This run uses the IHP SG13G2 PDK with a modified .lib file. The gates' delay, capacitance and power values were changed, so the results differ from those of the original IHP SG13G2. The other PDK files (.lef, .gds, wire RC) are unchanged.

$ cat config.mk
export PLATFORM = ihp-sg13g2
export DESIGN_NAME = fir_mac_datapath_flat
export DESIGN_NICKNAME = d
export VERILOG_FILES = /design/src/rtl/fir_mac_datapath_if.sv /design/src/rtl/fir_mac_datapath.sv /design/src/flat_wrapper.sv
export SDC_FILE = /design/constraint.sdc
export NUM_CORES = 2
export LEC_CHECK = 0
export BUFFER_PORTS_ARGS = -buffer_cell sg13g2_buf_4
export CAP_MARGIN = 20
export CORE_MARGIN = 20
export CORE_UTILIZATION = 29
export CTS_BUF_LIST = sg13g2_buf_4
export DETAILED_ROUTE_END_ITERATION = 12
export GPL_TIMING_DRIVEN = 0
export LIB_FILES = /design/modified/sg13g2_stdcell_typ_1p20V_25C.lib
export PLACE_DENSITY_LB_ADDON = 0.1
export SLEW_MARGIN = 20
export SYNTH_ARGS = -nofsm -noshare
export SYNTH_HDL_FRONTEND = slang
export SYNTH_SLANG_ARGS = --single-unit
export TNS_END_PERCENT = 50
$ cat constraint.sdc
create_clock -name clk -period 8.8 [get_ports clk]
set_clock_uncertainty 0.2 [all_clocks]
set_input_delay 1.76 -clock clk [delete_from_list [all_inputs] [get_ports clk]]
set_output_delay 1.76 -clock clk [all_outputs]
set_load 0.005 [all_outputs]
$ cat src/rtl/fir_mac_datapath_if.sv
// Strobe/data bundle between the FIR sequencer (master) and the MAC datapath (slave).
// AW must match $clog2(Num_coef) of the attached datapath.
interface fir_mac_datapath_if #(
    parameter int AW     = 5,
    parameter int W_in   = 16,
    parameter int W_coef = 16,
    parameter int W_out  = 16
);
    logic signed [W_in-1:0]   din;
    logic                     ce_Reg;
    logic        [AW-1:0]     addr;
    logic                     rst_Acc;
    logic                     ce_Acc;
    logic                     coef_we;
    logic        [AW-1:0]     coef_addr;
    logic signed [W_coef-1:0] coef_din;
    logic signed [W_out-1:0]  dout;
    logic                     val_out;

    modport master (
        output din, ce_Reg, addr, rst_Acc, ce_Acc, coef_we, coef_addr, coef_din,
        input  dout, val_out
    );

    modport slave (
        input  din, ce_Reg, addr, rst_Acc, ce_Acc, coef_we, coef_addr, coef_din,
        output dout, val_out
    );
endinterface

$ cat src/rtl/fir_mac_datapath.sv
// Serial multiply-accumulate datapath of the FIR filter: delay line, coefficient memory,
// two-stage MAC pipeline (product, accumulate) and a saturating output stage.
module fir_mac_datapath #(
    parameter int Num_coef = 17,
    parameter int W_in     = 16,
    parameter int W_coef   = 16,
    parameter int W_out    = 16,
    parameter int SHIFT    = 15
) (
    input logic clk,
    input logic rst,
    fir_mac_datapath_if.slave bus
);
    localparam int AW     = $clog2(Num_coef);
    localparam int W_prod = W_in + W_coef;
    localparam int W_acc  = W_prod + AW;
    localparam logic signed [W_acc-1:0] OUT_MAX = {{(W_acc-W_out+1){1'b0}}, {(W_out-1){1'b1}}};
    localparam logic signed [W_acc-1:0] OUT_MIN = {{(W_acc-W_out+1){1'b1}}, {(W_out-1){1'b0}}};

    logic signed [W_in-1:0]   x [Num_coef];
    logic signed [W_coef-1:0] h [Num_coef];

    logic                     addr_ok;
    logic                     addr_last;
    logic                     coef_addr_ok;
    logic signed [W_in-1:0]   x_sel;
    logic signed [W_coef-1:0] h_sel;
    logic signed [W_prod-1:0] prod;

    logic signed [W_prod-1:0] p;
    logic                     v1;
    logic                     c1;
    logic                     l1;

    logic signed [W_acc-1:0]  acc;
    logic signed [W_acc-1:0]  sum;
    logic signed [W_acc-1:0]  shifted;
    logic signed [W_out-1:0]  sat_val;
    logic signed [W_out-1:0]  dout_q;
    logic                     val_q;

    // Range checks widened by one bit so a power-of-two tap count cannot wrap to zero.
    assign addr_ok      = {1'b0, bus.addr} < (AW+1)'(Num_coef);
    assign coef_addr_ok = {1'b0, bus.coef_addr} < (AW+1)'(Num_coef);
    assign addr_last    = bus.addr == AW'(Num_coef - 1);

    assign x_sel = addr_ok ? x[bus.addr] : '0;
    assign h_sel = addr_ok ? h[bus.addr] : '0;
    assign prod  = W_prod'(x_sel) * W_prod'(h_sel);

    always_ff @(posedge clk or negedge rst) begin
        if (!rst) begin
            for (int i = 0; i < Num_coef; i++) x[i] <= '0;
        end else if (bus.ce_Reg) begin
            x[0] <= bus.din;
            for (int i = 1; i < Num_coef; i++) x[i] <= x[i-1];
        end
    end

    // Coefficients survive reset so a reset does not force a reload from the host.
    always_ff @(posedge clk) begin
        if (bus.coef_we && coef_addr_ok) h[bus.coef_addr] <= bus.coef_din;
    end

    always_ff @(posedge clk or negedge rst) begin
        if (!rst) begin
            p  <= '0;
            v1 <= 1'b0;
            c1 <= 1'b0;
            l1 <= 1'b0;
        end else begin
            p  <= (bus.ce_Acc && addr_ok) ? prod : '0;
            v1 <= bus.ce_Acc;
            c1 <= bus.rst_Acc;
            l1 <= bus.ce_Acc && addr_last;
        end
    end

    // A pending clear (c1) makes this term the first of a new sum.
    always_comb begin
        sum     = (c1 ? '0 : acc) + {{AW{p[W_prod-1]}}, p};
        shifted = sum >>> SHIFT;
        sat_val = shifted[W_out-1:0];
        if (shifted > OUT_MAX)      sat_val = OUT_MAX[W_out-1:0];
        else if (shifted < OUT_MIN) sat_val = OUT_MIN[W_out-1:0];
    end

    always_ff @(posedge clk or negedge rst) begin
        if (!rst) begin
            acc    <= '0;
            dout_q <= '0;
            val_q  <= 1'b0;
        end else begin
            if (v1)      acc <= sum;
            else if (c1) acc <= '0;
            if (l1) begin
                dout_q <= sat_val;
                val_q  <= 1'b1;
            end else begin
                val_q  <= 1'b0;
            end
        end
    end

    assign bus.dout    = dout_q;
    assign bus.val_out = val_q;
endmodule

$ cat src/flat_wrapper.sv
// flat-port wrapper written by rule: the top's interface ports become plain ports
module fir_mac_datapath_flat 
#(
    parameter int Num_coef = 17,
    parameter int W_in     = 16,
    parameter int W_coef   = 16,
    parameter int W_out    = 16,
    parameter int SHIFT    = 15
)
  (clk, rst, bus_din, bus_ce_Reg, bus_addr, bus_rst_Acc, bus_ce_Acc, bus_coef_we, bus_coef_addr, bus_coef_din, bus_dout, bus_val_out);
  fir_mac_datapath_if #(.AW((5)), .W_in(W_in), .W_coef(W_coef), .W_out(W_out)) bus_i ();
  input logic clk;
  input logic rst;
  input wire logic [$bits(bus_i.din)-1:0] bus_din;
  input wire logic [$bits(bus_i.ce_Reg)-1:0] bus_ce_Reg;
  input wire logic [$bits(bus_i.addr)-1:0] bus_addr;
  input wire logic [$bits(bus_i.rst_Acc)-1:0] bus_rst_Acc;
  input wire logic [$bits(bus_i.ce_Acc)-1:0] bus_ce_Acc;
  input wire logic [$bits(bus_i.coef_we)-1:0] bus_coef_we;
  input wire logic [$bits(bus_i.coef_addr)-1:0] bus_coef_addr;
  input wire logic [$bits(bus_i.coef_din)-1:0] bus_coef_din;
  output wire logic [$bits(bus_i.dout)-1:0] bus_dout;
  output wire logic [$bits(bus_i.val_out)-1:0] bus_val_out;
  assign bus_i.din = bus_din;
  assign bus_i.ce_Reg = bus_ce_Reg;
  assign bus_i.addr = bus_addr;
  assign bus_i.rst_Acc = bus_rst_Acc;
  assign bus_i.ce_Acc = bus_ce_Acc;
  assign bus_i.coef_we = bus_coef_we;
  assign bus_i.coef_addr = bus_coef_addr;
  assign bus_i.coef_din = bus_coef_din;
  assign bus_dout = bus_i.dout;
  assign bus_val_out = bus_i.val_out;
  fir_mac_datapath #(.Num_coef(Num_coef), .W_in(W_in), .W_coef(W_coef), .W_out(W_out), .SHIFT(SHIFT)) u_core (.clk(clk), .rst(rst), .bus(bus_i));
endmodule
$ cat ihp-sg13g2_excerpts/config.mk
# Some lines of ihp-sg13g2/config.mk
# The design's config.mk overrides what is set with ?=.
export DONT_USE_CELLS += \
sg13g2_lgcp_1 \
sg13g2_sighold \
sg13g2_slgcp_1 \
sg13g2_dfrbp_2
export CORE_MARGIN ?= 17.5
export PLACE_DENSITY ?= 0.65
export MIN_ROUTING_LAYER    ?= Metal2
export MAX_ROUTING_LAYER    ?= Metal5
$ cat ihp-sg13g2_excerpts/tech.lef
# Some lines of ihp-sg13g2/lef/sg13g2_tech.lef
LAYER Metal1
  TYPE ROUTING ;
  DIRECTION HORIZONTAL ;
  PITCH 0.42 ;
  WIDTH 0.16 ;
END Metal1
LAYER Metal2
  TYPE ROUTING ;
  DIRECTION VERTICAL ;
  PITCH 0.48 ;
  WIDTH 0.20 ;
END Metal2
LAYER Metal3
  TYPE ROUTING ;
  DIRECTION HORIZONTAL ;
  PITCH 0.42 ;
  WIDTH 0.20 ;
END Metal3
LAYER Metal4
  TYPE ROUTING ;
  DIRECTION VERTICAL ;
  PITCH 0.48 ;
  WIDTH 0.20 ;
END Metal4
LAYER Metal5
  TYPE ROUTING ;
  DIRECTION HORIZONTAL ;
  PITCH 0.42 ;
  WIDTH 0.20 ;
END Metal5
# Some lines of ihp-sg13g2/lef/sg13g2_stdcell.lef
SITE CoreSite
  CLASS CORE ;
  SIZE 0.48 BY 3.78 ;
END CoreSite
$ cat ihp-sg13g2_excerpts/setRC.tcl
# Some lines of ihp-sg13g2/setRC.tcl
# Resistance in kohm and capacitance in pF, per um of wire. Final timing uses extracted values instead.
set_layer_rc -layer Metal2 -resistance 2.53519E-03 -capacitance 1.69121E-04
set_layer_rc -layer Metal3 -resistance 1.54329E-03 -capacitance 1.82832E-04
set_layer_rc -layer Metal4 -resistance 6.31424E-04 -capacitance 1.66454E-04
set_layer_rc -layer Metal5 -resistance 6.84051E-04 -capacitance 8.57431E-05
set_wire_rc -signal -resistance 2.07259E-03 -capacitance 1.73072E-04
set_wire_rc -clock -resistance 2.48603E-03 -capacitance 1.44812E-04
$ cat ihp-sg13g2_excerpts/modified/cells.lib
/* modified .lib: these are not the original PDK's values */
/* An excerpt, not the whole library; the values are the modified ones that the flow read. It holds,
   for a selection of cell families, the type with the most total area after synthesis. Some cells
   of the worst setup path after synthesis are included. Delay tables are given for some arcs of
   that path, cut to the rows and columns near its slews and loads. Of an arc's conditions, only
   those that set its delay on the path are kept. The other tables are samples, cut to their first
   index points. Other cells, attributes and tables are omitted. */
/* /design/modified/sg13g2_stdcell_typ_1p20V_25C.lib (modified) */
library (sg13g2_stdcell_typ_1p20V_25C) {
  delay_model : table_lookup;
  capacitive_load_unit (1,pf);
  leakage_power_unit : "1pW";
  time_unit : "1ns";
  voltage_unit : "1V";
  input_threshold_pct_fall : 50;
  input_threshold_pct_rise : 50;
  nom_voltage : 1.2;
  output_threshold_pct_fall : 50;
  output_threshold_pct_rise : 50;
  slew_lower_threshold_pct_fall : 20;
  slew_lower_threshold_pct_rise : 20;
  slew_upper_threshold_pct_fall : 80;
  slew_upper_threshold_pct_rise : 80;
  power_lut_template (POWER_7x7ds1) {
    variable_1 : input_transition_time;
    variable_2 : total_output_net_capacitance;
  }
  lu_table_template (TIMING_DELAY_7x7ds1) {
    variable_1 : input_net_transition;
    variable_2 : total_output_net_capacitance;
  }
  power_lut_template (passive_POWER_7x1ds1) {
    variable_1 : input_transition_time;
  }
  cell (sg13g2_a21o_1) {
    area : 12.7008;
    pin (X) {
      direction : "output";
      function : "((A1*A2)+B1)";
      timing () {
        related_pin : "A1";
        timing_sense : positive_unate;
        timing_type : combinational;
        when : "!B1";
        cell_fall (TIMING_DELAY_7x7ds1) {
          index_1 ("0.0186, 0.0966");
          index_2 ("0.001, 0.0234");
          values ( \
            "0.105836, 0.17902", \
            "0.140201, 0.214164" \
          );
        }
      }
    }
    pin (A1) {
      direction : "input";
      capacitance : 0.00274476;
      rise_capacitance : 0.00273708;
      fall_capacitance : 0.00275244;
    }
    pin (A2) {
      direction : "input";
      capacitance : 0.00283541;
      rise_capacitance : 0.0028799;
      fall_capacitance : 0.00279091;
    }
    pin (B1) {
      direction : "input";
      capacitance : 0.00265795;
      rise_capacitance : 0.00272292;
      fall_capacitance : 0.00259298;
    }
  }
  cell (sg13g2_a21oi_1) {
    area : 9.072;
    cell_leakage_power : 144.241;
    pin (Y) {
      direction : "output";
      function : "!((A1*A2)+B1)";
    }
    pin (A1) {
      direction : "input";
      capacitance : 0.00304406;
      rise_capacitance : 0.00301578;
      fall_capacitance : 0.00307234;
    }
    pin (A2) {
      direction : "input";
      capacitance : 0.00307998;
      rise_capacitance : 0.00312678;
      fall_capacitance : 0.00303319;
    }
    pin (B1) {
      direction : "input";
      capacitance : 0.00290707;
      rise_capacitance : 0.00297829;
      fall_capacitance : 0.00283587;
    }
  }
  cell (sg13g2_a21oi_2) {
    area : 14.5152;
    pin (Y) {
      direction : "output";
      function : "!((A1*A2)+B1)";
      timing () {
        related_pin : "A1";
        timing_sense : negative_unate;
        timing_type : combinational;
        cell_rise (TIMING_DELAY_7x7ds1) {
          index_1 ("0.0186, 0.0966");
          index_2 ("0.001, 0.0468");
          values ( \
            "0.0490926, 0.205298", \
            "0.0773926, 0.242527" \
          );
        }
      }
    }
    pin (A1) {
      direction : "input";
      capacitance : 0.00587117;
      rise_capacitance : 0.00581569;
      fall_capacitance : 0.00592664;
    }
    pin (A2) {
      direction : "input";
      capacitance : 0.00614108;
      rise_capacitance : 0.00623307;
      fall_capacitance : 0.00604909;
    }
    pin (B1) {
      direction : "input";
      capacitance : 0.00569651;
      rise_capacitance : 0.00583947;
      fall_capacitance : 0.00555355;
    }
  }
  cell (sg13g2_and2_1) {
    area : 9.072;
    cell_leakage_power : 243.57;
    pin (X) {
      direction : "output";
      function : "(A*B)";
      timing () {
        related_pin : "A";
        timing_sense : positive_unate;
        timing_type : combinational;
        cell_rise (TIMING_DELAY_7x7ds1) {
          index_1 ("0.0186, 0.0966, 0.174");
          index_2 ("0.001, 0.0234");
          values ( \
            "0.0749162, 0.152643", \
            "0.111291, 0.190117", \
            "0.13516, 0.21492" \
          );
        }
      }
    }
    pin (A) {
      direction : "input";
      capacitance : 0.00305107;
      rise_capacitance : 0.00305324;
      fall_capacitance : 0.00304889;
    }
    pin (B) {
      direction : "input";
      capacitance : 0.00304334;
      rise_capacitance : 0.0031074;
      fall_capacitance : 0.00297929;
    }
  }
  cell (sg13g2_buf_1) {
    area : 7.2576;
    cell_leakage_power : 137.896;
    pin (X) {
      direction : "output";
      function : "A";
    }
    pin (A) {
      direction : "input";
      capacitance : 0.00181071;
      rise_capacitance : 0.00183418;
      fall_capacitance : 0.00178724;
    }
  }
  cell (sg13g2_buf_4) {
    area : 14.5152;
    pin (X) {
      direction : "output";
      function : "A";
      timing () {
        related_pin : "A";
        timing_sense : positive_unate;
        timing_type : combinational;
        cell_rise (TIMING_DELAY_7x7ds1) {
          index_1 ("0.0186, 0.0966, 0.174");
          index_2 ("0.001, 0.0936");
          values ( \
            "0.0758231, 0.156725", \
            "0.120441, 0.202609", \
            "0.152014, 0.236827" \
          );
        }
      }
    }
    pin (A) {
      direction : "input";
      capacitance : 0.00296172;
      rise_capacitance : 0.00308736;
      fall_capacitance : 0.00283609;
    }
  }
  cell (sg13g2_dfrbpq_1) {
    area : 48.9888;
    cell_leakage_power : 801.51;
    pin (Q) {
      direction : "output";
      function : "IQ";
      timing () {
        related_pin : "CLK";
        timing_sense : non_unate;
        timing_type : rising_edge;
        cell_rise (TIMING_DELAY_7x7ds1) {
          index_1 ("0.0186, 0.0966, 0.174");
          index_2 ("0.001, 0.0234");
          values ( \
            "0.126613, 0.17946", \
            "0.157045, 0.210359", \
            "0.177837, 0.231053" \
          );
        }
      }
    }
    pin (CLK) {
      direction : "input";
      capacitance : 0.00243732;
      rise_capacitance : 0.00261303;
      fall_capacitance : 0.00223232;
      internal_power () {
        rise_power (passive_POWER_7x1ds1) {
          index_1 ("0.0186, 0.0966, 0.174");
          values ( \
            "0.00762229, 0.00735574, 0.00737396" \
          );
        }
      }
    }
    pin (D) {
      direction : "input";
      capacitance : 0.00124927;
      rise_capacitance : 0.00124039;
      fall_capacitance : 0.00125815;
    }
    pin (RESET_B) {
      direction : "input";
      capacitance : 0.00447626;
      rise_capacitance : 0.004485;
      fall_capacitance : 0.00446897;
    }
    ff (IQ,IQN) {
      clear : "RESET_B'";
      clocked_on : "CLK";
      next_state : "D";
    }
  }
  cell (sg13g2_inv_1) {
    area : 5.4432;
    cell_leakage_power : 96.3949;
    pin (Y) {
      direction : "output";
      function : "!(A)";
    }
    pin (A) {
      direction : "input";
      capacitance : 0.00341227;
      rise_capacitance : 0.00347385;
      fall_capacitance : 0.00335069;
    }
  }
  cell (sg13g2_inv_2) {
    area : 7.2576;
    pin (Y) {
      direction : "output";
      function : "!(A)";
      timing () {
        related_pin : "A";
        timing_sense : negative_unate;
        timing_type : combinational;
        cell_fall (TIMING_DELAY_7x7ds1) {
          index_1 ("0.0186, 0.0966");
          index_2 ("0.001, 0.0468");
          values ( \
            "0.0200712, 0.0831336", \
            "0.039693, 0.136009" \
          );
        }
      }
    }
    pin (A) {
      direction : "input";
      capacitance : 0.00675311;
      rise_capacitance : 0.00687392;
      fall_capacitance : 0.00663229;
    }
  }
  cell (sg13g2_mux2_1) {
    area : 18.144;
    cell_leakage_power : 354.728;
    pin (X) {
      direction : "output";
      function : "(!S*A0)+(S*A1)";
      internal_power () {
        related_pin : "S";
        rise_power (POWER_7x7ds1) {
          index_1 ("0.0186, 0.0966");
          index_2 ("0.001, 0.0234, 0.039");
          values ( \
            "0.00644451, 0.00671473, 0.00673426", \
            "0.00637966, 0.00663618, 0.00667764" \
          );
        }
      }
    }
    pin (A0) {
      direction : "input";
      capacitance : 0.00294738;
      rise_capacitance : 0.00299239;
      fall_capacitance : 0.00290236;
    }
    pin (A1) {
      direction : "input";
      capacitance : 0.00305769;
      rise_capacitance : 0.00310251;
      fall_capacitance : 0.00301286;
    }
    pin (S) {
      direction : "input";
      capacitance : 0.00535333;
      rise_capacitance : 0.00540239;
      fall_capacitance : 0.00530427;
    }
  }
  cell (sg13g2_mux4_1) {
    area : 38.1024;
    pin (X) {
      direction : "output";
      function : "(A0*(!S0*!S1))+(A1*(S0*!S1))+(A2*(!S0*S1))+(A3*(S0*S1))";
      timing () {
        related_pin : "S0";
        timing_sense : negative_unate;
        timing_type : combinational;
        when : "(A2 * !A3 * S1)";
        cell_fall (TIMING_DELAY_7x7ds1) {
          index_1 ("0.0186, 0.0966");
          index_2 ("0.001, 0.0234, 0.039");
          values ( \
            "0.204577, 0.289568, 0.331805", \
            "0.246149, 0.330993, 0.373343" \
          );
        }
      }
    }
    pin (A0) {
      direction : "input";
      capacitance : 0.00294934;
      rise_capacitance : 0.00299543;
      fall_capacitance : 0.00290326;
    }
    pin (A1) {
      direction : "input";
      capacitance : 0.00292532;
      rise_capacitance : 0.00296858;
      fall_capacitance : 0.00288208;
    }
    pin (A2) {
      direction : "input";
      capacitance : 0.00294791;
      rise_capacitance : 0.00299217;
      fall_capacitance : 0.00290366;
    }
    pin (A3) {
      direction : "input";
      capacitance : 0.00301338;
      rise_capacitance : 0.00305639;
      fall_capacitance : 0.00297035;
    }
    pin (S0) {
      direction : "input";
      capacitance : 0.00874371;
      rise_capacitance : 0.0104205;
      fall_capacitance : 0.00706691;
    }
    pin (S1) {
      direction : "input";
      capacitance : 0.00531913;
      rise_capacitance : 0.0053777;
      fall_capacitance : 0.00526057;
    }
  }
  cell (sg13g2_nand2_1) {
    area : 7.2576;
    cell_leakage_power : 103.182;
    pin (Y) {
      direction : "output";
      function : "!(A*B)";
      timing () {
        related_pin : "A";
        timing_sense : negative_unate;
        timing_type : combinational;
        cell_rise (TIMING_DELAY_7x7ds1) {
          index_1 ("0.0186, 0.0966");
          index_2 ("0.001, 0.0234, 0.039");
          values ( \
            "0.0172657, 0.0660138, 0.098873", \
            "0.0332163, 0.0984299, 0.132461" \
          );
        }
      }
    }
    pin (A) {
      direction : "input";
      capacitance : 0.00239532;
      rise_capacitance : 0.00242994;
      fall_capacitance : 0.0023607;
    }
    pin (B) {
      direction : "input";
      capacitance : 0.00247184;
      rise_capacitance : 0.0025697;
      fall_capacitance : 0.00237397;
    }
  }
  cell (sg13g2_nor2_1) {
    area : 7.2576;
    cell_leakage_power : 133.507;
    pin (Y) {
      direction : "output";
      function : "!(A+B)";
    }
    pin (A) {
      direction : "input";
      capacitance : 0.00270621;
      rise_capacitance : 0.00268084;
      fall_capacitance : 0.00273157;
    }
    pin (B) {
      direction : "input";
      capacitance : 0.00259796;
      rise_capacitance : 0.00266357;
      fall_capacitance : 0.00253235;
    }
  }
  cell (sg13g2_nor3_2) {
    area : 16.3296;
    pin (Y) {
      direction : "output";
      function : "!(A+B+C)";
      timing () {
        related_pin : "A";
        timing_sense : negative_unate;
        timing_type : combinational;
        cell_rise (TIMING_DELAY_7x7ds1) {
          index_1 ("0.0966, 0.174, 0.3294");
          index_2 ("0.001, 0.0468");
          values ( \
            "0.111971, 0.356208", \
            "0.129534, 0.381857", \
            "0.151669, 0.428108" \
          );
        }
      }
    }
    pin (A) {
      direction : "input";
      capacitance : 0.00512612;
      rise_capacitance : 0.00506758;
      fall_capacitance : 0.00518467;
    }
    pin (B) {
      direction : "input";
      capacitance : 0.0051191;
      rise_capacitance : 0.00511763;
      fall_capacitance : 0.00512056;
    }
    pin (C) {
      direction : "input";
      capacitance : 0.00495895;
      rise_capacitance : 0.0051114;
      fall_capacitance : 0.00480648;
    }
  }
  cell (sg13g2_o21ai_1) {
    area : 9.072;
    cell_leakage_power : 135.505;
    pin (Y) {
      direction : "output";
      function : "!((A1+A2)*B1)";
      timing () {
        related_pin : "A1";
        timing_sense : negative_unate;
        timing_type : combinational;
        cell_fall (TIMING_DELAY_7x7ds1) {
          index_1 ("0.0186, 0.0966");
          index_2 ("0.001, 0.0234");
          values ( \
            "0.0523673, 0.159764", \
            "0.0827298, 0.199507" \
          );
        }
      }
    }
    pin (A1) {
      direction : "input";
      capacitance : 0.00279839;
      rise_capacitance : 0.00287527;
      fall_capacitance : 0.0027215;
    }
    pin (A2) {
      direction : "input";
      capacitance : 0.0027727;
      rise_capacitance : 0.00292786;
      fall_capacitance : 0.00261754;
    }
    pin (B1) {
      direction : "input";
      capacitance : 0.00266399;
      rise_capacitance : 0.00273868;
      fall_capacitance : 0.0025893;
    }
  }
  cell (sg13g2_or3_1) {
    area : 12.7008;
    cell_leakage_power : 145.088;
    pin (X) {
      direction : "output";
      function : "(A+B+C)";
      timing () {
        related_pin : "A";
        timing_sense : positive_unate;
        timing_type : combinational;
        cell_rise (TIMING_DELAY_7x7ds1) {
          index_1 ("0.0186, 0.0966");
          index_2 ("0.001, 0.0234, 0.039");
          values ( \
            "0.0542274, 0.111045, 0.147762", \
            "0.0885713, 0.145721, 0.182403" \
          );
        }
      }
    }
    pin (A) {
      direction : "input";
      capacitance : 0.0020235;
      rise_capacitance : 0.00203175;
      fall_capacitance : 0.00201525;
    }
    pin (B) {
      direction : "input";
      capacitance : 0.00197155;
      rise_capacitance : 0.00200022;
      fall_capacitance : 0.00194289;
    }
    pin (C) {
      direction : "input";
      capacitance : 0.0018744;
      rise_capacitance : 0.00194952;
      fall_capacitance : 0.00179929;
    }
  }
  cell (sg13g2_tiehi) {
    area : 7.2576;
    cell_leakage_power : 54.0015;
    pin (L_HI) {
      direction : "output";
      function : "1";
    }
  }
  cell (sg13g2_xnor2_1) {
    area : 14.5152;
    cell_leakage_power : 165.552;
    pin (Y) {
      direction : "output";
      function : "!(A^B)";
      timing () {
        related_pin : "A";
        timing_sense : non_unate;
        timing_type : combinational;
        cell_rise (TIMING_DELAY_7x7ds1) {
          index_1 ("0.0186, 0.0966");
          index_2 ("0.001, 0.0234, 0.039");
          values ( \
            "0.0592917, 0.203192, 0.301218", \
            "0.0893122, 0.238255, 0.336678" \
          );
        }
      }
      internal_power () {
        related_pin : "B";
        rise_power (POWER_7x7ds1) {
          index_1 ("0.0186, 0.0966");
          index_2 ("0.001, 0.0234, 0.039");
          values ( \
            "0.00684101, 0.00681258, 0.00665737", \
            "0.00655102, 0.0066866, 0.00665366" \
          );
        }
      }
    }
    pin (A) {
      direction : "input";
      capacitance : 0.00466609;
      rise_capacitance : 0.00469363;
      fall_capacitance : 0.00463854;
    }
    pin (B) {
      direction : "input";
      capacitance : 0.0042233;
      rise_capacitance : 0.00424098;
      fall_capacitance : 0.00420562;
    }
  }
}
# results with the modified .lib
Word level (Yosys, flattened, before mapping)
Memories as Yosys holds them, arrays and structs flattened.
Cells that the tools add are included.

word-level totals
  flip-flop bits (word level) = 361
  logic and storage cells = 50
  memories = 1
  bits in writable memories = 272
  output and inout port bits = 17
  bits of input ports = 48

operators by class
  equality and inequality tests = 1
  order comparisons = 5
  bitwise logic cells = 1
  multiplexer cells = 13
  $add $sub $neg = 1
  reductions and logical operators = 3
  $mul = 1

memory list
  memory    words  bits a word  rd ports  clocked after Yosys merged registers in  write ports  line                    text
  u_core.h  17     16           1         0                                        1            fir_mac_datapath.sv:21  logic signed [W_coef-1:0] h [Num_coef];

operators by type and width
  kind                  number
  $mux 16               6
  $bmux 16 s5           1
  $mux 37               2
  $add 37x37->37        1
  $mul 16x16->32        1
  $mux 32               1
  $gt 22x16->1 const B  1
  $lt 22x16->1 const B  1
  $lt 5x5->1 const B    2
  $ge 6x6->1 const B    1
  $not 5->6             1
  $eq 5x5->1 const B    1
  $logic_and 1x1->1     3
  $mux 1                3

Longest topological paths before layout
  depth after elaboration = 7
  gate-level depth with buffers = 47
  gate-level depth less buffers = 31

Worst setup path after synthesis
OpenSTA, ideal clock, no wires.

  path type = input port to flip-flop
  from = in bus_addr[2]
  to = reg u_core.p[31]
  path slack = 1.930 ns
  required time = 8.497 ns
  stages on the path = 43
  library setup time = 0.103 ns
  data arrival time = 6.567 ns
  cells stage by stage = buf_16 -> buf_16 -> buf_16 -> buf_8 -> buf_8 -> buf_4 -> buf_8 -> mux4_1 -> mux4_1 -> a22oi_1 -> buf_4 -> inv_2 -> nand2_1 -> xor2_1 -> xor2_1 -> xnor2_1 -> xnor2_1 -> xnor2_1 -> [... 7 more ...] -> a21o_1 -> a21o_1 -> o21ai_1 -> buf_1 -> nor3_2 -> o21ai_1 -> o21ai_1 -> o21ai_1 -> buf_4 -> a21o_1 -> buf_8 -> a221oi_1 -> nor3_2 -> o21ai_1 -> buf_4 -> a21o_1 -> a21o_1 -> a21oi_2

on the way
  word-level cells in the longest chain between the ends = 7

ends and longest elaborated chain
  what                                        line                    text
  from (decl)                                 flat_wrapper.sv:16      input wire logic [$bits(bus_i.addr)-1:0] bus_addr;
  $not 5->6 (not written as such)             fir_mac_datapath.sv:47  assign x_sel = addr_ok ? x[bus.addr] : '0;
  $bmux 16 s5                                 fir_mac_datapath.sv:47
  $mux 16 (not written as such) (2 in a row)  fir_mac_datapath.sv:47
  $mux 16                                     fir_mac_datapath.sv:47
  $mul 16x16->32                              fir_mac_datapath.sv:49  assign prod = W_prod'(x_sel) * W_prod'(h_sel);
  $mux 32 (*)                                 fir_mac_datapath.sv:72  p <= (bus.ce_Acc && addr_ok) ? prod : '0;
  to (signal assigned)                        fir_mac_datapath.sv:72
  to (decl)                                   fir_mac_datapath.sv:30  logic signed [W_prod-1:0] p;

Mark *: on every way between the ends. The rest lies on a longest branch, timed or not. The select of a mux whose other input is x is not followed.
A chain may end at the register's enable or synchronous reset.

Worst setup path after layout
  from = in bus_addr[0]
  to = reg u_core.p[31]

Same word-level chain as after synthesis.

Cells and area after synthesis, for the excerpt's cell types
cells by type
  cell type         number  area (um^2)
  dfrbpq_1          633     31009.9
  mux2_1            665     12065.8
  xnor2_1           434     6299.6
  mux4_1            101     3848.3
  nand2_1           521     3781.2
  buf_1             389     2823.2
  o21ai_1           309     2803.2
  nor2_1            365     2649.0
  a21oi_1           204     1850.7
  a21o_1            92      1168.5
  buf_4             66      958.0
  and2_1            102     925.3
  inv_1             117     636.9
  or3_1             39      495.3
  a21oi_2           12      174.2
  nor3_2            6       98.0
  inv_2             3       21.8
  tiehi             1       7.3
  other types (24)  1009    12130.9
  all cells         5068    83747.1

Cell delays on the worst setup path before layout
OpenSTA, ideal clock, no wires.

launch
  path type = input port to flip-flop
  input arrival = 1.7600 ns

arcs
  cell type          arc      edge in and out  input slew (ns)  output load (pF)  cell delay (ns)
  buf_16             A -> X   rise -> rise     0.0000           0.0611            0.0630
  buf_16             A -> X   rise -> rise     0.0302           0.0826            0.0832
  buf_16             A -> X   rise -> rise     0.0372           0.0907            0.0886
  buf_8              A -> X   rise -> rise     0.0396           0.0591            0.0951
  buf_8              A -> X   rise -> rise     0.0463           0.0657            0.1014
  buf_4              A -> X   rise -> rise     0.0499           0.0807            0.1638
  buf_8              A -> X   rise -> rise     0.1017           0.0938            0.1415
  mux4_1             S0 -> X  rise -> fall     0.0660           0.0030            0.2373
  mux4_1             A3 -> X  fall -> fall     0.0404           0.0031            0.1971
  a22oi_1            A2 -> Y  fall -> rise     0.0408           0.0031            0.0946
  buf_4              A -> X   rise -> rise     0.0819           0.0257            0.1339
  inv_2              A -> Y   rise -> fall     0.0479           0.0220            0.0621
  [... 19 more ...]  n/a      n/a              n/a              n/a               n/a
  o21ai_1            A2 -> Y  rise -> fall     0.1309           0.0073            0.1128
  o21ai_1            A2 -> Y  fall -> rise     0.0766           0.0031            0.1079
  buf_4              A -> X   rise -> rise     0.0852           0.0158            0.1270
  a21o_1             A1 -> X  rise -> rise     0.0382           0.0070            0.1249
  buf_8              A -> X   rise -> rise     0.0520           0.0107            0.0812
  a221oi_1           C1 -> Y  rise -> fall     0.0220           0.0052            0.0415
  nor3_2             A -> Y   fall -> rise     0.0992           0.0048            0.1326
  o21ai_1            A1 -> Y  rise -> fall     0.0847           0.0028            0.0875
  buf_4              A -> X   fall -> fall     0.0494           0.0092            0.0888
  a21o_1             A1 -> X  fall -> fall     0.0251           0.0052            0.1223
  a21o_1             A1 -> X  fall -> fall     0.0396           0.0059            0.1312
  a21oi_2            A1 -> Y  fall -> rise     0.0420           0.0012            0.0584

end of the path
  data arrival time = 6.5671 ns
  required time = 8.4974 ns
  path slack = 1.9303 ns

# results with the modified .lib
==> flow_results.xml <==
<?xml version="1.0" encoding="UTF-8"?>
<metrics>
  <group name="yosys">
    <metric name="synth.ff_latch_count" unit="">633</metric>
    <metric name="largest_family_of_logic_cells_by_synthesized_area" unit="">multiplexers</metric>
    <metric name="synth.yosys.seq_area_share" unit="%">37.0</metric>
    <metric name="synth_flop_cell" unit="">sg13g2_dfrbpq_1</metric>
    <metric name="synth.lib_cells_used.distinct" unit="">42</metric>
    <metric name="muxShareOfSynthArea" unit="%">19.1</metric>
    <metric name="synth-simple-area-share" unit="%">15.8</metric>
    <metric name="synth-compound-area-share" unit="%">10.2</metric>
    <metric name="synth.avg_cell_area" unit="µm²">16.5</metric>
    <metric name="synth-xor-area-share" unit="%">9.62</metric>
    <metric name="synth.cell_area" unit="µm²">83800</metric>
    <metric name="yosys_warnings" unit="">1</metric>
    <metric name="synthCells" unit="">5068</metric>
  </group>
  <group name="timing">
    <metric name="maxClockFrequency" unit="GHz">0.118</metric>
    <metric name="rsz0062_at_grt" unit="">false</metric>
    <metric name="layout_setup_ws" unit="ps">339</metric>
    <metric name="final.period_utilization" unit="%">96.1</metric>
    <metric name="finalHoldViolCount" unit="">0</metric>
    <metric name="timing_worst_slew_pin_value" unit="ps">554</metric>
    <metric name="timing.setup.tns" unit="ps">0</metric>
    <metric name="layout_min_cycle_time" unit="ps">8460</metric>
    <metric name="timing.final.setup_violations" unit="">0</metric>
    <metric name="max-slew-margin-rel" unit="%">77.9</metric>
    <metric name="drv_fanout" unit="">2</metric>
    <metric name="report.final.slew_viol_count" unit="">0</metric>
  </group>
  <group name="detailed_routing">
    <metric name="drt_pre_antenna_iters" unit="">5</metric>
    <metric name="drcViolationCount" unit="">0</metric>
    <metric name="final_antenna_net_count" unit="">0</metric>
    <metric name="routed_wire_length_per_instance" unit="µm">39.9</metric>
    <metric name="drtIter0Drc" unit="">2028</metric>
    <metric name="routed_via_density" unit="">6.45</metric>
    <metric name="routed_wl" unit="mm">239</metric>
    <metric name="num_vias" unit="">38600</metric>
  </group>
  <group name="global_route">
    <metric name="grt_use_total" unit="%">9.03</metric>
    <metric name="wire_length_of_the_first_global_routing_pass" unit="mm">335</metric>
    <metric name="antenna_found_initial" unit="">5</metric>
    <metric name="grt_start_max_net_pins" unit="">17</metric>
    <metric name="grt_remaining_overflow" unit="">0</metric>
    <metric name="number_of_global_route_vias_before_repair" unit="">39900</metric>
  </group>
  <group name="placed_design">
    <metric name="place_hpwl" unit="mm">192</metric>
    <metric name="port_buffers" unit="">39</metric>
    <metric name="gp_routability_congestion" unit="">0.484</metric>
    <metric name="dp_slack" unit="ps">-2860</metric>
  </group>
  <group name="cts">
    <metric name="clock_tree_from_tritoncts" unit="">built</metric>
    <metric name="cts.root.buffer_cell" unit="">sg13g2_buf_4</metric>
    <metric name="buffers_from_clock_root_to_sink_at_most" unit="">4</metric>
    <metric name="cts_made_buffers" unit="">188</metric>
    <metric name="clk_pin_slew_worst_paths" unit="ps">40</metric>
    <metric name="cts-htree-levels" unit="">5</metric>
    <metric name="clock_latency" unit="ps">720</metric>
    <metric name="clkSinkCount" unit="">633</metric>
  </group>
  <group name="worst_setup_path">
    <metric name="critPathSlowestCell" unit="">sg13g2_buf_2</metric>
    <metric name="critical_path_buffer_and_inverter_count" unit="">19</metric>
    <metric name="crit_family" unit="">buffers and inverters</metric>
    <metric name="critPathMaxStageDelay" unit="ps">280</metric>
    <metric name="cp.required" unit="ps">9170</metric>
    <metric name="worstSetupPathType" unit="">primary input to flip-flop</metric>
    <metric name="timing.critical_path.mode_cell" unit="">sg13g2_buf_4</metric>
    <metric name="cp.arrival" unit="ps">8830</metric>
    <metric name="endpoint_kind" unit="">flip-flop</metric>
    <metric name="critPathMaxFanout" unit="">8</metric>
    <metric name="timing.critical_path.from_type" unit="">primary input</metric>
  </group>
  <group name="layout">
    <metric name="regArea" unit="µm²">31000</metric>
    <metric name="fin_nets" unit="">5948</metric>
    <metric name="multi_input_comb_area" unit="µm²">45800</metric>
    <metric name="layout.cells.most_common_list" unit="">sg13g2_mux2_1 (665), sg13g2_buf_1 (652), sg13g2_dfrbpq_1 (633), sg13g2_nand2_1 (519), sg13g2_xnor2_1 (434)</metric>
    <metric name="share_of_final_layout_standard_cells_stronger_than_drive_strength_1" unit="%">10.9</metric>
    <metric name="final_common_cell" unit="">sg13g2_mux2_1</metric>
    <metric name="number_of_fill_cells" unit="">18900</metric>
    <metric name="syn2layout_area_growth" unit="%">10.8</metric>
  </group>
  <group name="power_and_ir_drop">
    <metric name="cellPowerDensity" unit="nW/µm²">93.6</metric>
    <metric name="vdd_drop_max" unit="µV">2300</metric>
    <metric name="cellLeakagePower" unit="nW">12100</metric>
  </group>
  <group name="floorplanning">
    <metric name="die-width" unit="µm">577</metric>
    <metric name="chipHeight" unit="µm">577</metric>
    <metric name="tapCellCount" unit="">0</metric>
    <metric name="die_area" unit="µm²">333000</metric>
    <metric name="placement_rows" unit="">141</metric>
    <metric name="coreArea" unit="µm²">286000</metric>
    <metric name="ioPinCount" unit="">65</metric>
    <metric name="initial_core_util" unit="%">29.3</metric>
  </group>
  <group name="run">
    <metric name="cap_viol_max_count" unit="">0</metric>
  </group>
  <group name="outcome">
    <metric name="violated_checks" unit="">max-fanout violations</metric>
    <metric name="status" unit="">finished, violations left</metric>
  </group>
  <group name="worst_hold_path">
    <metric name="worstHoldPathType" unit="">flip-flop to flip-flop</metric>
  </group>
</metrics>
-- flip-flops by register name (all words and copies together), names as in the netlist --
signal              cells
u_core.c1               1
u_core.h              272
u_core.acc             37
u_core.bus.val_out      1
u_core.l1               1
u_core.v1               1
u_core.bus.dout        16
u_core.x              272
u_core.p               32
-- synthesized netlist by cell type (39+ instances only) --
cell type | count | area share [%]
sg13g2_a21o_1 | 92 | 1.4
sg13g2_a21oi_1 | 204 | 2.2
sg13g2_a221oi_1 | 99 | 1.7
sg13g2_a22oi_1 | 101 | 1.3
sg13g2_and2_1 | 102 | 1.1
sg13g2_buf_1 | 389 | 3.4
sg13g2_buf_2 | 107 | 1.2
sg13g2_buf_4 | 66 | 1.1
sg13g2_buf_8 | 46 | 1.3
sg13g2_dfrbpq_1 | 633 | 37
sg13g2_inv_1 | 117 | 0.76
sg13g2_mux2_1 | 665 | 14
sg13g2_mux4_1 | 101 | 4.6
sg13g2_nand2_1 | 521 | 4.5
sg13g2_nand2b_1 | 90 | 0.97
sg13g2_nand3_1 | 98 | 1.1
sg13g2_nand4_1 | 47 | 0.61
sg13g2_nor2_1 | 365 | 3.2
sg13g2_nor2b_1 | 60 | 0.65
sg13g2_nor3_1 | 64 | 0.69
sg13g2_o21ai_1 | 309 | 3.3
sg13g2_or2_1 | 52 | 0.56
sg13g2_or3_1 | 39 | 0.59
sg13g2_xnor2_1 | 434 | 7.5
sg13g2_xor2_1 | 121 | 2.1
-- stage by stage --
stage | power, mW | std cells | cell area (µm²) | hold slack [ps] | util, %
after floorplan | 5.77 | 5339 | 85700 | -47.9 | -
after global placement | 6.64 | 5378 | 86300 | 1.91 | 30.1
after detailed placement | 6.77 | 5693 | 88600 | -0.00218 | 30.9
after CTS | 8.69 | 5963 | 92500 | 32.3 | 32.3
after global routing | 9.24 | 5978 | 92800 | 27.3 | 32.4
final | 8.68 | 5981 | 92800 | 23.5 | 32.4
-- worst paths after layout --
| kind | cells past startpoint | slack (ps) | endpoint | startpoint |
|---|---|---|---|---|
| max | 49 | 340 | u_core.p[31] | bus_addr[0] |
| min | 0 | 20 | u_core.bus.val_out | u_core.l1 |
| max reg2reg | 43 | 1960 | u_core.p[31] | u_core.x[228] |
| min reg2reg | 0 | 20 | u_core.bus.val_out | u_core.l1 |
| max in group asynchronous | 6 | 5870 | u_core.x[232] | rst |
| min in group asynchronous | 2 | 1280 | u_core.p[31] | rst |
-- where the power goes --
group | internal, mW | switching [mW] | total (mW)
sequential | 3.45 | 0.351 | 3.80
combinational | 1.30 | 1.65 | 2.95
clock | 1.13 | 0.790 | 1.93
total | 5.88 | 2.79 | 8.68
-- logic make-up after synthesis --
logic type	Yosys count
AO/OA/AOI/OAI	817
XOR/XNOR	555
buffers and inverters	738
flip-flops	633
multiplexers	768
other	1
AND/OR/NAND/NOR	1556
-- routing by layer --
| layer | track usage (%) | routed length (µm) | up-vias |
|---|---|---|---|
| Metal5 | 0.0661 | 626 | - |
| Metal4 | 0.534 | 9060 | 40 |
| Metal3 | 15.3 | 110000 | 870 |
| Metal2 | 20.7 | 119000 | 18300 |
| Metal1 | - | - | 19400 |
-- worst register-to-register path: cells and delay by family (launching register included) --
kind	cells	stage delay [ps]
compound gates	15	2370
buf+inv	12	1650
flops	1	180
simple gates	11	1310
xor+xnor	2	370
mux	3	640
-- cell type report --
type / count / share of cell area, %
diodes: 3 / 0.0176
plain buffers: 617 / 6.79
clock buffers: 252 / 3.94
clock inverters: 16 / 0.125
inverters: 120 / 0.710
multi-input cells: 3696 / 49.4
flip-flops and latches: 633 / 33.4
tie cells: 272 / 2.13
repair buffers: 372 / 3.52
-- repair_timing --
| action | 4_1_cts | 5_1_grt |
|---|---|---|
| resized for setup | 41 | 52 |
| endpoints found under the setup margin | 20 | 6 |
| hold buffers | 0 | 0 |
| pin swaps | 1 | 16 |
| setup buffers | 2 | 16 |
Note: power is estimated with default switching activity, not from simulation.
